`config.mk`:
```
export PLATFORM = ihp-sg13g2
export DESIGN_NAME = instr_fetch_unit
export DESIGN_NICKNAME = d
export VERILOG_FILES = /design/src/rtl/riscv_pkg.sv /design/src/rtl/fetch_fifo.sv /design/src/rtl/instr_fetch_unit.sv
export SDC_FILE = /design/constraint.sdc
export NUM_CORES = 1
export LEC_CHECK = 0
export BUFFER_PORTS_ARGS = -buffer_cell sg13g2_buf_2
export CELL_PAD_IN_SITES_DETAIL_PLACEMENT = 1
export CELL_PAD_IN_SITES_GLOBAL_PLACEMENT = 1
export CORE_MARGIN = 24
export CORE_UTILIZATION = 51
export DETAILED_ROUTE_END_ITERATION = 8
export PLACE_DENSITY_LB_ADDON = 0.1
export SLEW_MARGIN = 30
export SYNTH_ARGS = -nofsm -noshare
export SYNTH_HDL_FRONTEND = slang
export SYNTH_SLANG_ARGS = --single-unit
```
`constraint.sdc`:
```
create_clock -name clk -period 2.4 [get_ports clk]
set_clock_uncertainty 0.15 [all_clocks]
set_input_delay 0.48 -clock clk [delete_from_list [all_inputs] [get_ports clk]]
set_output_delay 0.48 -clock clk [all_outputs]
set_load 0.02 [all_outputs]
```
`src/rtl/riscv_pkg.sv`:
```
// Shared RISC-V definitions for the instruction-side blocks: base opcodes,
// datapath width, canonical NOP and the fetch FSM state encoding.
package riscv_pkg;

    localparam int XLEN = 32;

    localparam logic [XLEN-1:0] NOP = 32'h0000_0013;

    localparam logic [6:0] OPC_R       = 7'h33;
    localparam logic [6:0] OPC_I_LOGIC = 7'h13;
    localparam logic [6:0] OPC_U       = 7'h37;
    localparam logic [6:0] OPC_LOAD    = 7'h03;
    localparam logic [6:0] OPC_STORE   = 7'h23;
    localparam logic [6:0] OPC_BRANCH  = 7'h63;
    localparam logic [6:0] OPC_JALR    = 7'h67;
    localparam logic [6:0] OPC_JAL     = 7'h6F;

    typedef enum logic [1:0] {
        FS_BOOT  = 2'd0,
        FS_FETCH = 2'd1,
        FS_HOLD  = 2'd2
    } fetch_state_e;

    // True when the word carries one of the opcodes the control decoder handles.
    function automatic logic opcode_legal(input logic [XLEN-1:0] instr);
        logic [6:0] opc;
        opc = instr[6:0];
        return (instr[1:0] == 2'b11) &&
               (opc inside {OPC_R, OPC_I_LOGIC, OPC_U, OPC_LOAD,
                            OPC_STORE, OPC_BRANCH, OPC_JALR, OPC_JAL});
    endfunction

endpackage

```
`src/rtl/fetch_fifo.sv`:
```
// Small synchronous FIFO used for the fetch prefetch buffer and the
// outstanding-request PC tags. Push while full is accepted when a pop
// happens in the same cycle. Flush empties the FIFO and ignores push/pop.
module fetch_fifo #(
    parameter  int WIDTH = 32,
    parameter  int DEPTH = 2,
    localparam int AW    = (DEPTH > 1) ? $clog2(DEPTH) : 1,
    localparam int CW    = $clog2(DEPTH + 1)
) (
    input  logic             clk,
    input  logic             reset,
    input  logic             push,
    input  logic [WIDTH-1:0] push_data,
    input  logic             pop,
    input  logic             flush,
    output logic [WIDTH-1:0] head_data,
    output logic             full,
    output logic             empty,
    output logic [CW-1:0]    count
);

    logic [WIDTH-1:0] mem [DEPTH];
    logic [AW-1:0]    wr_ptr;
    logic [AW-1:0]    rd_ptr;
    logic             do_push;
    logic             do_pop;

    assign empty     = (count == '0);
    assign full      = (count == CW'(DEPTH));
    assign do_pop    = pop && !empty;
    assign do_push   = push && (!full || do_pop);
    assign head_data = mem[rd_ptr];

    // Storage, pointers and occupancy; pointers wrap naturally (DEPTH is a power of 2).
    always_ff @(posedge clk or negedge reset) begin
        if (!reset) begin
            wr_ptr <= '0;
            rd_ptr <= '0;
            count  <= '0;
            for (int i = 0; i < DEPTH; i++) begin
                mem[i] <= '0;
            end
        end else if (flush) begin
            wr_ptr <= '0;
            rd_ptr <= '0;
            count  <= '0;
        end else begin
            if (do_push) begin
                mem[wr_ptr] <= push_data;
                wr_ptr      <= wr_ptr + AW'(1);
            end
            if (do_pop) begin
                rd_ptr <= rd_ptr + AW'(1);
            end
            case ({do_push, do_pop})
                2'b10:   count <= count + CW'(1);
                2'b01:   count <= count - CW'(1);
                default: count <= count;
            endcase
        end
    end

endmodule

```
`src/rtl/instr_fetch_unit.sv`:
```
// Instruction fetch unit: owns the PC, issues word fetches over req/gnt/rvalid,
// buffers responses and hands {instruction, PC} to decode over valid/ready.
// Redirects flush the buffer and discard responses still in flight.
// Optional feature macro: FETCH_OPCODE_CHECK_EN (flags unknown opcodes on Illegal_o).
//
// state    | meaning
// ---------+-------------------------------------------------------------
// FS_BOOT  | first cycle after reset, no request issued
// FS_FETCH | requesting while outstanding + buffered < FIFO_DEPTH
// FS_HOLD  | all credits in use, request low until a pop or a drop
module instr_fetch_unit
    import riscv_pkg::*;
#(
    parameter logic [31:0] RESET_PC   = 32'h0040_0000,
    parameter int          FIFO_DEPTH = 2
) (
    input  logic        clk,
    input  logic        reset,
    input  logic        Redirect_i,
    input  logic [31:0] Redirect_PC_i,
    output logic        Imem_Req_o,
    output logic [31:0] Imem_Addr_o,
    input  logic        Imem_Gnt_i,
    input  logic        Imem_Rvalid_i,
    input  logic [31:0] Imem_Rdata_i,
    output logic        Instr_Valid_o,
    input  logic        Instr_Ready_i,
    output logic [31:0] Instr_o,
    output logic [31:0] PC_o,
    output logic        Illegal_o
);

    localparam int CW = $clog2(FIFO_DEPTH + 1);
    localparam logic [CW:0] DEPTH_W = (CW + 1)'(FIFO_DEPTH);
`ifdef FETCH_OPCODE_CHECK_EN
    localparam int ENTRY_W = 2 * XLEN + 1;
`else
    localparam int ENTRY_W = 2 * XLEN;
`endif

    fetch_state_e     state_q;
    fetch_state_e     state_d;
    logic [XLEN-1:0]  pc_q;
    logic [CW-1:0]    drop_q;
    logic [CW-1:0]    outst;
    logic [CW-1:0]    fifo_count;
    logic             grant;
    logic             push_fifo;
    logic             pop_fifo;
    logic             tag_pop;
    logic             credit_ok;
    logic             data_full;
    logic             data_empty;
    logic             tag_full;
    logic             tag_empty;
    logic [CW:0]      total_now;
    logic [CW:0]      outst_next;
    logic [CW:0]      fifo_next;
    logic [CW:0]      total_next;
    logic [XLEN-1:0]  tag_pc;
    logic [ENTRY_W-1:0] push_entry;
    logic [ENTRY_W-1:0] head_entry;

    assign total_now = {1'b0, outst} + {1'b0, fifo_count};
    assign credit_ok = (total_now < DEPTH_W) && !data_full && !tag_full;

    // A redirect cycle never requests, so no grant can race the PC reload.
    assign Imem_Req_o  = (state_q == FS_FETCH) && credit_ok && !Redirect_i;
    assign Imem_Addr_o = pc_q;
    assign grant       = Imem_Req_o && Imem_Gnt_i;

    // Responses owed to a pre-redirect PC stream are dropped, including one arriving on the redirect cycle.
    assign push_fifo = Imem_Rvalid_i && (drop_q == '0) && !Redirect_i;
    assign pop_fifo  = Instr_Valid_o && Instr_Ready_i && !Redirect_i;
    assign tag_pop   = Imem_Rvalid_i && !tag_empty;

    assign outst_next = {1'b0, outst} + (CW + 1)'(grant) - (CW + 1)'(Imem_Rvalid_i);
    assign fifo_next  = Redirect_i ? '0
                      : {1'b0, fifo_count} + (CW + 1)'(push_fifo) - (CW + 1)'(pop_fifo);
    assign total_next = outst_next + fifo_next;

    // FSM state register.
    always_ff @(posedge clk or negedge reset) begin
        if (!reset) begin
            state_q <= FS_BOOT;
        end else begin
            state_q <= state_d;
        end
    end

    // Next-state: park in HOLD while every credit is committed; a redirect always restarts fetch.
    always_comb begin
        state_d = state_q;
        unique case (state_q)
            FS_BOOT:  state_d = FS_FETCH;
            FS_FETCH: if (total_next >= DEPTH_W) state_d = FS_HOLD;
            FS_HOLD:  if (total_next < DEPTH_W) state_d = FS_FETCH;
            default:  state_d = FS_BOOT;
        endcase
        if (Redirect_i) begin
            state_d = FS_FETCH;
        end
    end

    // PC and drop counter; on redirect everything still in flight becomes a drop.
    always_ff @(posedge clk or negedge reset) begin
        if (!reset) begin
            pc_q   <= RESET_PC;
            drop_q <= '0;
        end else if (Redirect_i) begin
            pc_q   <= Redirect_PC_i & ~32'h3;
            drop_q <= outst - CW'(Imem_Rvalid_i);
        end else begin
            if (grant) begin
                pc_q <= pc_q + 32'd4;
            end
            if (Imem_Rvalid_i && (drop_q != '0)) begin
                drop_q <= drop_q - CW'(1);
            end
        end
    end

`ifdef FETCH_OPCODE_CHECK_EN
    assign push_entry = {~opcode_legal(Imem_Rdata_i), tag_pc, Imem_Rdata_i};
    assign Illegal_o  = Instr_Valid_o && head_entry[2*XLEN];
`else
    assign push_entry = {tag_pc, Imem_Rdata_i};
    assign Illegal_o  = 1'b0;
`endif

    // PC tags follow requests in order; tag occupancy is the outstanding count.
    fetch_fifo #(
        .WIDTH (XLEN),
        .DEPTH (FIFO_DEPTH)
    ) u_tag_fifo (
        .clk       (clk),
        .reset     (reset),
        .push      (grant),
        .push_data (pc_q),
        .pop       (tag_pop),
        .flush     (1'b0),
        .head_data (tag_pc),
        .full      (tag_full),
        .empty     (tag_empty),
        .count     (outst)
    );

    fetch_fifo #(
        .WIDTH (ENTRY_W),
        .DEPTH (FIFO_DEPTH)
    ) u_data_fifo (
        .clk       (clk),
        .reset     (reset),
        .push      (push_fifo),
        .push_data (push_entry),
        .pop       (pop_fifo),
        .flush     (Redirect_i),
        .head_data (head_entry),
        .full      (data_full),
        .empty     (data_empty),
        .count     (fifo_count)
    );

    assign Instr_Valid_o = !data_empty;
    assign Instr_o       = head_entry[XLEN-1:0];
    assign PC_o          = head_entry[2*XLEN-1:XLEN];

endmodule

```
# ---- Word level (Yosys, flattened, before mapping)
# Index checks and enable logic that the tools add are counted.
# Widths: inputs -> output; s select.
dict set report word_totals {
  n_memories 0
  rom_bits 0
  reg_bits 236
  inputBits 70
  latch_bits 0
  elab_cells 119
  output_inout_bits 99
  ramBits 0
}
dict set report op_classes {
  muxes 28
  order_cmp 9
  div 0
  eq_ne 10
  add_sub_neg 17
  bitwise_logic 5
  n_reduce_logical 37
  shift 0
  n_mul 0
}
# op n
set ops {}
lappend ops {{$mux 64} 4}
lappend ops {{$mux 32} 6}
lappend ops {{$bwmux 128} 1}
lappend ops {{$bwmux 64} 1}
lappend ops {{$demux 64 s1} 1}
lappend ops {{$add 32x3->32 const B} 1}
lappend ops {{$demux 32 s1} 1}
lappend ops {{$logic_and 1x1->1} 17}
lappend ops {{$mux 2} 6}
lappend ops {{$reduce_bool 2->1} 6}
lappend ops {{$eq 2x2->1 const B} 5}
lappend ops {{$ge 2x2->1 const B} 4}
lappend ops {{$logic_not 2->1} 4}
lappend ops {{$not 1->2} 4}
lappend ops {{$pmux 2 s2} 2}
lappend ops {{$add 2x1->3} 2}
lappend ops {{$eq 2x1->1 const B} 3}
lappend ops {{$lt 3x2->1 const B} 2}
lappend ops {{$pmux 2 s3} 1}
lappend ops {{$sub 2x1->2 const B} 3}
lappend ops {{$sub 3x1->3} 2}
lappend ops {{$logic_not 1->1} 5}
lappend ops {{$add 1x1->1 const B} 4}
lappend ops {{$add 2x1->2 const B} 2}
lappend ops {{13 further kinds} 19}

# ---- Longest topological paths before layout
# Gate-level depths: netlist of the first run.
dict set report depth {
  depth_word 14
  mapped_depth 9
  depth_no_buf 6
}

# ---- Modules after synthesis
# A second synthesis of the first run with hierarchy kept.
dict set report unflattened {
  hier_cells 846
  hier_area_um2 20123.2
}
# module cells_each instances area_per_inst_um2 seq_area_each_um2
set modules_own_cells {}
lappend modules_own_cells {{fetch_fifo at u_data_fifo} 372 1 10706.8 6466.5}
lappend modules_own_cells {{fetch_fifo at u_tag_fifo} 198 1 5474.0 3331.2}
lappend modules_own_cells {instr_fetch_unit 276 1 3942.4 1665.6}

# ---- Worst setup path after synthesis of the first run
# No wires, ideal clock.
dict set report synth_timing {
  path_type {input to register}
  startpoint {input port Imem_Rvalid_i}
  endpoint {register u_data_fifo.mem[76] (netlist name)}
  arrival_ns 1.482
  n_path_buf 3
  t_required_ns 2.128
  path_slack_ns 0.646
  setup_time_ns 0.122
  path_stages 7
  path_cell_list {buf_2 nor2b_1 nand2_1 nor4_2 buf_2 buf_2 mux2_1}
}
dict set report synth_via {
  elab_chain_cells 4
}
# element line_no
set synth_lines {}
lappend synth_lines {{start: declaration} instr_fetch_unit.sv:24} ;# input logic Imem_Rvalid_i,
lappend synth_lines {{$logic_and 1x1->1 (2 in series)} instr_fetch_unit.sv:73} ;# assign push_fifo = Imem_Rvalid_i && (drop_q == '0) && !Redirect_i;
lappend synth_lines {{$logic_and 1x1->1} fetch_fifo.sv:31} ;# assign do_push = push && (!full || do_pop);
lappend synth_lines {{$reduce_and 2->1 (no source line)} n/a}
lappend synth_lines {{end signal: indexed assignment} fetch_fifo.sv:49} ;# mem[wr_ptr] <= push_data;
lappend synth_lines {{end: declaration} fetch_fifo.sv:22} ;# logic [WIDTH-1:0] mem [DEPTH];
# Every way passes these cells.
# A chain may end at the register's enable or synchronous reset.

# ---- Final worst setup path of the first run
dict set report layout_timing {
  startpoint {register u_data_fifo.rd_ptr}
  endpoint {output port PC_o[25]}
}
dict set report layout_via {
  elab_chain_cells 4
}
# element line_no
set layout_lines {}
lappend layout_lines {{start: declaration} fetch_fifo.sv:24} ;# logic [AW-1:0] rd_ptr;
lappend layout_lines {{start signal: assignment} fetch_fifo.sv:53} ;# rd_ptr <= rd_ptr + AW'(1);
lappend layout_lines {{$not 1->2 (not written as such)} fetch_fifo.sv:32} ;# assign head_data = mem[rd_ptr];
lappend layout_lines {{$mux 64 (not written as such) (3 in series)} fetch_fifo.sv:32}
lappend layout_lines {{end: declaration} instr_fetch_unit.sv:29} ;# output logic [31:0] PC_o,
# Every way passes these cells. The select of a mux whose other input is x is not followed.

==> results.sh, run 1 <==
export IMPL_antenna_found_initial=0
export IMPL_peakVddDrop_uv=7530
export IMPL_path_buf_inv=3
export IMPL_worst_slew_pin_slew_ns=0.519
export IMPL_drt_vias_per_instance=6.21
export IMPL_drt_wl_total_mm=38.5
export IMPL_slew_headroom=0.793
export IMPL_hpwl_mm=29.8
export IMPL_core_area_um2=36600
export IMPL_max_freq_mhz=501
export IMPL_grt_pass1_wl_mm=58.3
export IMPL_drc=0
export IMPL_cpMostUsedCell="buf_2"
export IMPL_die_h_um=242
export IMPL_layout_common_cells="dfrbpq_1, mux2_1, buf_2, buf_1, nand2_1"
export IMPL_num_antenna_cells=0
export IMPL_ys_warnings_count=1
export IMPL_synth_cell_types=34
export IMPL_numCtsBuffers=38
export IMPL_utilization=0.622
export IMPL_place_gp_congestion=0.552
export IMPL_min_path_type="reg -> reg"
export IMPL_rows=50
export IMPL_crit_slowest_cell="dfrbpq_1"
export IMPL_drv_fanout=0
export IMPL_seq_area_frac_synth=0.578
export IMPL_p_switching_w=0.00342
export IMPL_pwr_share_seq=0.539
export IMPL_crit_required_ns=1.77
export IMPL_hold_viol_final=0
export IMPL_cts_sinks=226
export IMPL_crit_path_end_kind="output pin"
export IMPL_drv_cap=0
export IMPL_clock_latency_ns=0.30
export IMPL_wl_per_cell_um=32.0
export IMPL_grt_pass1_vias=8301
export IMPL_critPathLaunchType="flip-flop"
export IMPL_cp_cell_sequence="buf_2 -> buf_1 -> mux2_1 -> buf_2"
export IMPL_firstDrtPassIters=4
export IMPL_vias=7486
export IMPL_ys_dominant_reg_cell="dfrbpq_1"
export IMPL_cts_resized=0
export IMPL_worst_path_max_fanout=8
export IMPL_critPathArrivalTime_ns=1.37
export IMPL_globalRouteTotalUtil=0.0858
export IMPL_postLayoutSetupSlackWorst_ns=0.405
export IMPL_preCtsSetupSlack_ns=0.333
export IMPL_drt_iter0_markers=274
export IMPL_swShare=0.234
export IMPL_cts_hold_buf=0
export IMPL_areaGrowthSynthToFinish_pct=18.6
export IMPL_finalSetupViolCount=0
export IMPL_timing_final_crit_share=0.831
export IMPL_cts_setup_buffers=0
export IMPL_yosys_area_top_type="dfrbpq_1"
export IMPL_cts_buffer_depth=3
export IMPL_outcome="finished clean"
export IMPL_die_area_um2=58500
export IMPL_io_buffers=161
export IMPL_ys_ff_latch=226
export IMPL_cpPeakStageDelay_ns=0.31
export IMPL_syn_inst=937
export IMPL_place_inst=1163
export IMPL_ant_nets=0
export IMPL_start_util=0.524
export IMPL_grt_max_degree=9
export IMPL_overflow=0
export IMPL_p_leak_nw=921
export IMPL_syn_avg_cell_area_um2=20.5
export IMPL_drv_slew=0
export IMPL_fillCellCount=2126
export IMPL_pin_count=169
export IMPL_rsz0062_at_grt="false"
export IMPL_drive_gt1_frac=0.184
export IMPL_fin_total_pwr_w=0.0146
export IMPL_clkSlewWorstSetupHoldPaths_ns=0.02
export IMPL_syn_cell_area_um2=19200
export IMPL_layout_cells_non_filler=1205
export IMPL_p_comb_frac=0.229
export IMPL_crit_type="reg -> out"
export IMPL_clock_root_buffer="buf_8"
export IMPL_internal_power_w=0.0112
export IMPL_setup_tns_ns=0
export IMPL_final_common_cell="dfrbpq_1"
export IMPL_finish_net_count=1273
export IMPL_die_width_um=242
export IMPL_taps=0
export IMPL_netlist_area_leader_share=0.578
export IMPL_tritoncts="built"
export IMPL_power_frac_clock=0.232
export IMPL_period_minus_slack_ns=2.00
export IMPL_crit_family="buffers and inverters"
export IMPL_htreeDepth=3
export IMPL_synth_area_leaders="dfrbpq_1, mux2_1, o21ai_1, a21oi_1, nand2_1"
export IMPL_p_per_area_nw_per_um2=643
[cell families after synthesis]
| group | share of synthesized area |
|---|---|
| compound gates | 0.0877 |
| xor+xnor | 0.0144 |
| buf+inv | 0.0449 |
| flops | 0.578 |
| mux | 0.170 |
| other cells | 0.000379 |
| simple gates | 0.105 |
[routing by layer]
layer / up-vias / wire length, µm / global-route usage
Metal3: 56 / 17800 / 0.144
Metal1: 3944 / - / -
Metal2: 3486 / 20500 / 0.205
Metal4: 0 / 218 / 0
Metal5: - / 0 / 0
[per-stage QoR]
step | hold WS (ns) | area [µm²]
after floorplan | 0.113 | 19200
after global placement | 0.122 | 21000
after detailed placement | 0.126 | 21000
after CTS | 0.133 | 22700
after global routing | 0.144 | 22700
final | 0.131 | 22700
[final timing paths]
check / start / end / slack, ns / cells past startpoint
min: u_data_fifo.mem[45] / u_data_fifo.mem[45] / 0.13 / 2
max: u_data_fifo.rd_ptr / PC_o[25] / 0.40 / 4
min in group asynchronous: reset / u_tag_fifo.mem[56] / 0.29 / 1
max in group asynchronous: reset / u_data_fifo.mem[108] / 1.18 / 4
max reg2reg: Imem_Addr_o[5] / Imem_Addr_o[29] / 0.44 / 6
min reg2reg: u_data_fifo.mem[45] / u_data_fifo.mem[45] / 0.13 / 2
[cell type report]
class	instances	area, µm²	share of cell area
multi-input combinational	613	7230	0.318
inverter	18	98.0	0.00431
sequential	226	11100	0.487
tie	5	36.3	0.00160
clock buffer	42	1710	0.0752
timing repair buffer	301	2590	0.114
[worst min-delay path, delay by kind of cell (launching register included)]
family          cells  cell delay, ns
flops               1            0.17
simple gates        1            0.04
compound gates      1            0.04
[flip-flops by register name (all words and copies together) (netlist names)]
register	flops
u_tag_fifo.mem	60
u_tag_fifo.rd_ptr	1
u_tag_fifo.wr_ptr	1
u_data_fifo.wr_ptr	1
drop_q	2
u_tag_fifo.count	2
u_data_fifo.mem	124
state_q	2
u_data_fifo.count	2
Imem_Addr_o	30
u_data_fifo.rd_ptr	1
[power groups by stage]
stage               logic (W)  clock network (W)  registers [W]
floorplan             0.00229                  0        0.00772
global placement      0.00330                  0        0.00786
detailed placement    0.00337                  0        0.00792
CTS                   0.00342            0.00341        0.00789
global route          0.00370            0.00354        0.00801
finish                0.00335            0.00338        0.00788
[cell usage after synthesis (all sizes together) (3+ instances only)]
library cell / number
dfrbpq: 226
mux2: 179
nand2: 83
o21ai: 80
buf: 79
a21oi: 75
nor2: 52
nor2b: 40
inv: 18
nand3: 15
xnor2: 11
a21o: 10
nand2b: 9
nand4: 8
xor2: 8
a22oi: 7
nor3: 7
a221oi: 5
and2: 5
nor4: 5
and3: 4
and4: 3
nand3b: 3
Power figures use the tool's default switching activity.
==> inputs of run 2 (changes only) <==
Settings changed: CORE_UTILIZATION 51 to 47.
Clock period 2.4 ns to 1.9 ns, I/O delays scaled along.
==> run 2 against run 1 <==
Against the previous run: final area up 0.73%; die area up 6.8%; cell count up 1.2%; sequential cell count unchanged; clock power up 27%; critical path type unchanged; register-to-register slack worse by 0.21 ns; sequential power up 26%; sequential share of layout area down 0.35 points; critical path depth unchanged; global-route usage down 0.34 points.
==> results.sh, run 2 (synthesis results as in run 1) <==
export IMPL_outcome="finished clean"
export IMPL_die_area_um2=62500
export IMPL_grt_pass1_vias=8466
export IMPL_io_buffers=161
export IMPL_worst_path_max_fanout=7
export IMPL_firstDrtPassIters=4
export IMPL_place_area_um2=21200
export IMPL_vias=7468
export IMPL_cts_setup_buffers=0
export IMPL_final_common_cell="dfrbpq_1"
export IMPL_critPathArrivalTime_ns=1.23
export IMPL_hold_viol_final=0
export IMPL_p_leak_nw=1110
export IMPL_timing_final_crit_share=0.924
export IMPL_finalSetupViolCount=0
export IMPL_core_area_um2=39600
export IMPL_place_gp_congestion=0.565
export IMPL_areaGrowthSynthToFinish_pct=19.5
export IMPL_die_width_um=250
export IMPL_grt_pass1_wl_mm=59.5
export IMPL_grt_max_degree=9
export IMPL_hpwl_mm=30.5
export IMPL_num_antenna_cells=0
export IMPL_largest_reg_flops=124
export IMPL_die_h_um=250
export IMPL_antenna_found_initial=0
export IMPL_drt_vias_per_instance=6.12
export IMPL_max_freq_mhz=569
export IMPL_cts_resized=1
export IMPL_pin_count=169
export IMPL_slew_headroom=0.870
export IMPL_numCtsBuffers=38
export IMPL_swShare=0.232
export IMPL_critPathLaunchType="flip-flop"
export IMPL_ant_nets=0
export IMPL_drive_gt1_frac=0.206
export IMPL_p_per_area_nw_per_um2=806
export IMPL_final_area_um2=22900
export IMPL_htreeDepth=3
export IMPL_drv_cap=0
export IMPL_drv_fanout=0
export IMPL_power_frac_clock=0.232
export IMPL_crit_type="reg -> out"
export IMPL_top_register="u_data_fifo.mem"
export IMPL_crit_path_end_kind="output pin"
export IMPL_setup_tns_ns=0
export IMPL_globalRouteTotalUtil=0.0823
export IMPL_drt_iter0_markers=210
export IMPL_finish_net_count=1288
export IMPL_pwr_share_seq=0.537
export IMPL_utilization=0.578
export IMPL_drc=0
export IMPL_p_comb_frac=0.231
export IMPL_cts_sinks=226
export IMPL_clock_latency_ns=0.29
export IMPL_rsz0062_at_grt="false"
export IMPL_peakVddDrop_uv=13300
export IMPL_layout_common_cells="dfrbpq_1, buf_2, mux2_1, buf_1, nand2_1"
export IMPL_p_switching_w=0.00429
export IMPL_tritoncts="built"
export IMPL_taps=0
export IMPL_overflow=0
export IMPL_start_util=0.484
export IMPL_internal_power_w=0.0142
export IMPL_worst_slew_pin_slew_ns=0.326
export IMPL_drv_slew=0
export IMPL_cts_buffer_depth=3
export IMPL_period_minus_slack_ns=1.76
export IMPL_wl_per_cell_um=31.8
export IMPL_min_path_type="in -> reg"
export IMPL_clkSlewWorstSetupHoldPaths_ns=0.02
export IMPL_cts_hold_buf=0
export IMPL_drt_wl_total_mm=38.8
export IMPL_rows=52
export IMPL_clock_root_buffer="buf_8"
export IMPL_crit_required_ns=1.37
run 2: changes by cell type in the layout (fill, tap and decap cells not counted), sizes merged:
cell and change:
buf +15
run 2: per-layer routing:
layer	up-vias	wire length, µm	global-route usage
Metal1	3994	-	-
Metal2	3442	20100	0.191
Metal3	32	18500	0.142
Metal4	0	147	0
Metal5	-	0	0
run 2: layout make-up:
cell class,instances,area [µm²]
Timing Repair Buffer,316,2760
Tie cell,5,36.3
Multi-Input combinational cell,613,7230
Sequential cell,226,11100
Inverter,18,98.0
Clock buffer,42,1710
Fill cell,2375,16700
run 2: power groups by stage:
| stage | clock, W | sequential, W | combinational [W] |
|---|---|---|---|
| after global routing | 0.00450 | 0.0101 | 0.00473 |
| final | 0.00428 | 0.00991 | 0.00426 |
| after CTS | 0.00433 | 0.00994 | 0.00436 |
| after floorplan | 0 | 0.00975 | 0.00290 |
| after detailed placement | 0 | 0.00997 | 0.00432 |
| after global placement | 0 | 0.00992 | 0.00422 |
run 2: path summary, 6_finish.rpt:
path	end	from	cells after the start	slack, ns
worst min register to register	u_data_fifo.mem[34]	u_data_fifo.mem[34]	2	0.13
max in group asynchronous	u_data_fifo.mem[88]	reset	4	0.81
worst max register to register	Imem_Addr_o[24]	Imem_Addr_o[11]	7	0.23
worst min-delay path	Imem_Addr_o[26]	Redirect_PC_i[26]	3	0.11
min in group asynchronous	u_tag_fifo.mem[54]	reset	1	0.20
worst max-delay path	Instr_o[8]	u_data_fifo.rd_ptr	4	0.14
run 2: metrics by stage:
| stage | setup WS [ns] | hold slack (ns) | power (W) | std cells |
|---|---|---|---|---|
| detailed placement | 0.0911 | 0.126 | 0.0143 | 1178 |
| finish | 0.144 | 0.108 | 0.0185 | 1220 |
| floorplan | 0.216 | 0.113 | 0.0126 | 941 |
| global route | 0.0342 | 0.0608 | 0.0193 | 1220 |
| global placement | 0.115 | 0.122 | 0.0141 | 1178 |
| CTS | 0.0671 | 0.0784 | 0.0186 | 1220 |
run 2: worst max-delay path, stage by stage (launching register included):
cell and delay [ns]:
dfrbpq_2 0.25, buf_2 0.16, buf_1 0.20, mux2_1 0.22, buf_2 0.11
==> inputs of run 3 (changes only) <==
Settings changed: RECOVER_POWER set to 25.
==> run 3 against run 2 <==
Against the previous run: clock power about the same; sequential cell count unchanged; worst setup slack improved by 0.0020 ns; highest routed layer unchanged; maximum frequency increased by 0.11%; cell count unchanged; clock-buffer cell count unchanged.
==> results.sh, run 3 (synthesis results as in run 1) <==
export IMPL_outcome="finished clean"
export IMPL_num_antenna_cells=0
export IMPL_peakVddDrop_uv=13300
export IMPL_die_width_um=250
export IMPL_top_register="u_data_fifo.mem"
export IMPL_min_path_type="in -> reg"
export IMPL_antenna_found_initial=0
export IMPL_drv_cap=0
export IMPL_grt_pass1_wl_mm=59.5
export IMPL_drv_slew=0
export IMPL_finalSetupViolCount=0
export IMPL_overflow=0
export IMPL_vias=7467
export IMPL_finish_net_count=1288
export IMPL_clock_latency_ns=0.29
export IMPL_place_gp_congestion=0.565
export IMPL_crit_type="reg -> out"
export IMPL_taps=0
export IMPL_cpMostUsedCell="buf_2"
export IMPL_drc=0
export IMPL_cp_cell_sequence="buf_2 -> buf_1 -> mux2_1 -> buf_2"
export IMPL_start_util=0.484
export IMPL_worst_path_max_fanout=7
export IMPL_cts_sinks=226
export IMPL_globalRouteTotalUtil=0.0823
export IMPL_die_area_um2=62500
export IMPL_clkSlewWorstSetupHoldPaths_ns=0.02
export IMPL_cpPeakStageDelay_ns=0.25
export IMPL_hold_viol_final=0
export IMPL_core_area_um2=39600
export IMPL_crit_family="buffers and inverters"
export IMPL_firstDrtPassIters=4
export IMPL_tritoncts="built"
export IMPL_holdWs_ns=0.108
export IMPL_pin_count=169
export IMPL_cts_buffer_depth=3
export IMPL_period_minus_slack_ns=1.75
export IMPL_htreeDepth=3
export IMPL_grt_pass1_vias=8466
export IMPL_p_per_area_nw_per_um2=807
export IMPL_crit_path_end_kind="output pin"
export IMPL_slew_headroom=0.871
export IMPL_place_area_um2=21200
export IMPL_layout_common_cells="dfrbpq_1, buf_2, mux2_1, buf_1, nand2_1"
export IMPL_critPathArrivalTime_ns=1.22
export IMPL_drt_iter0_markers=221
export IMPL_io_buffers=161
export IMPL_cts_hold_buf=0
export IMPL_ant_nets=0
export IMPL_drt_vias_per_instance=6.12
export IMPL_max_freq_mhz=570
export IMPL_path_buf_inv=3
export IMPL_areaGrowthSynthToFinish_pct=19.3
export IMPL_setup_tns_ns=0
export IMPL_wl_per_cell_um=31.7
export IMPL_largest_reg_flops=124
export IMPL_worst_slew_pin_slew_ns=0.325
export IMPL_rsz0062_at_grt="false"
export IMPL_drive_gt1_frac=0.197
export IMPL_final_area_um2=22900
export IMPL_critPathLaunchType="flip-flop"
export IMPL_p_leak_nw=1110
export IMPL_hpwl_mm=30.5
export IMPL_die_h_um=250
export IMPL_cts_setup_buffers=0
export IMPL_numCtsBuffers=38
export IMPL_drt_wl_total_mm=38.7
export IMPL_timing_final_crit_share=0.923
export IMPL_drv_fanout=0
export IMPL_crit_required_ns=1.37
export IMPL_rows=52
export IMPL_clock_root_buffer="buf_8"
export IMPL_cts_resized=1
export IMPL_final_common_cell="dfrbpq_1"
export IMPL_grt_max_degree=9
export IMPL_crit_slowest_cell="dfrbpq_2"
## run 3: cell types whose count changed in the layout (fill, tap and decap cells not counted)
cell	before	now
buf_1	113	124
buf_2	194	184
buf_8	14	13
## run 3: area by class of cell
cell class                      count  area [µm²]
Multi-Input combinational cell    613        7230
Inverter                           18        98.0
Sequential cell                   226       11100
Clock buffer                       42        1710
Timing Repair Buffer              316        2720
Tie cell                            5        36.3
Fill cell                        2384       16800
## run 3: worst register-to-register path, delay by kind of cell (launching register included)
family                 cells  stage delay (ns)
AO/OA/AOI/OAI              2             0.22
buffers and inverters      1             0.15
flip-flops                 1             0.25
AND/OR/NAND/NOR            4             0.78
## run 3: per-stage QoR
step	std cells	util	setup WS (ns)	total power, W
2_1_floorplan	941	-	0.216	0.0126
3_3_place_gp	1178	0.535	0.115	0.0141
3_5_place_dp	1178	0.535	0.0911	0.0143
4_1_cts	1220	0.578	0.0671	0.0186
5_1_grt	1220	0.577	0.0342	0.0193
6_report	1220	0.577	0.146	0.0184
## run 3: report_power, final
| group | internal [W] | total (W) | switching, W |
|---|---|---|---|
| registers | 0.00918 | 0.00991 | 0.000730 |
| logic | 0.00212 | 0.00426 | 0.00214 |
| clock network | 0.00286 | 0.00428 | 0.00141 |
| total | 0.0142 | 0.0184 | 0.00428 |
## run 3: metal layers
metal,vias to the layer above,GRT usage,routed length (µm)
Metal2,3429,0.191,20000
Metal3,44,0.142,18400
Metal4,0,0,213
Metal1,3994,-,-
Metal5,-,0,0
## run 3: path summary, 6_finish.rpt
path	slack, ns	startpoint	cells after the start	to
max in group asynchronous	0.54	reset	4	u_data_fifo.mem[2]
min in group asynchronous	0.27	reset	1	u_tag_fifo.mem[54]
setup / recovery	0.15	u_data_fifo.rd_ptr	4	Instr_o[8]
hold / removal	0.11	Redirect_PC_i[26]	3	Imem_Addr_o[26]
setup reg to reg	0.23	Imem_Addr_o[11]	7	Imem_Addr_o[24]
hold reg to reg	0.13	u_data_fifo.mem[34]	2	u_data_fifo.mem[34]
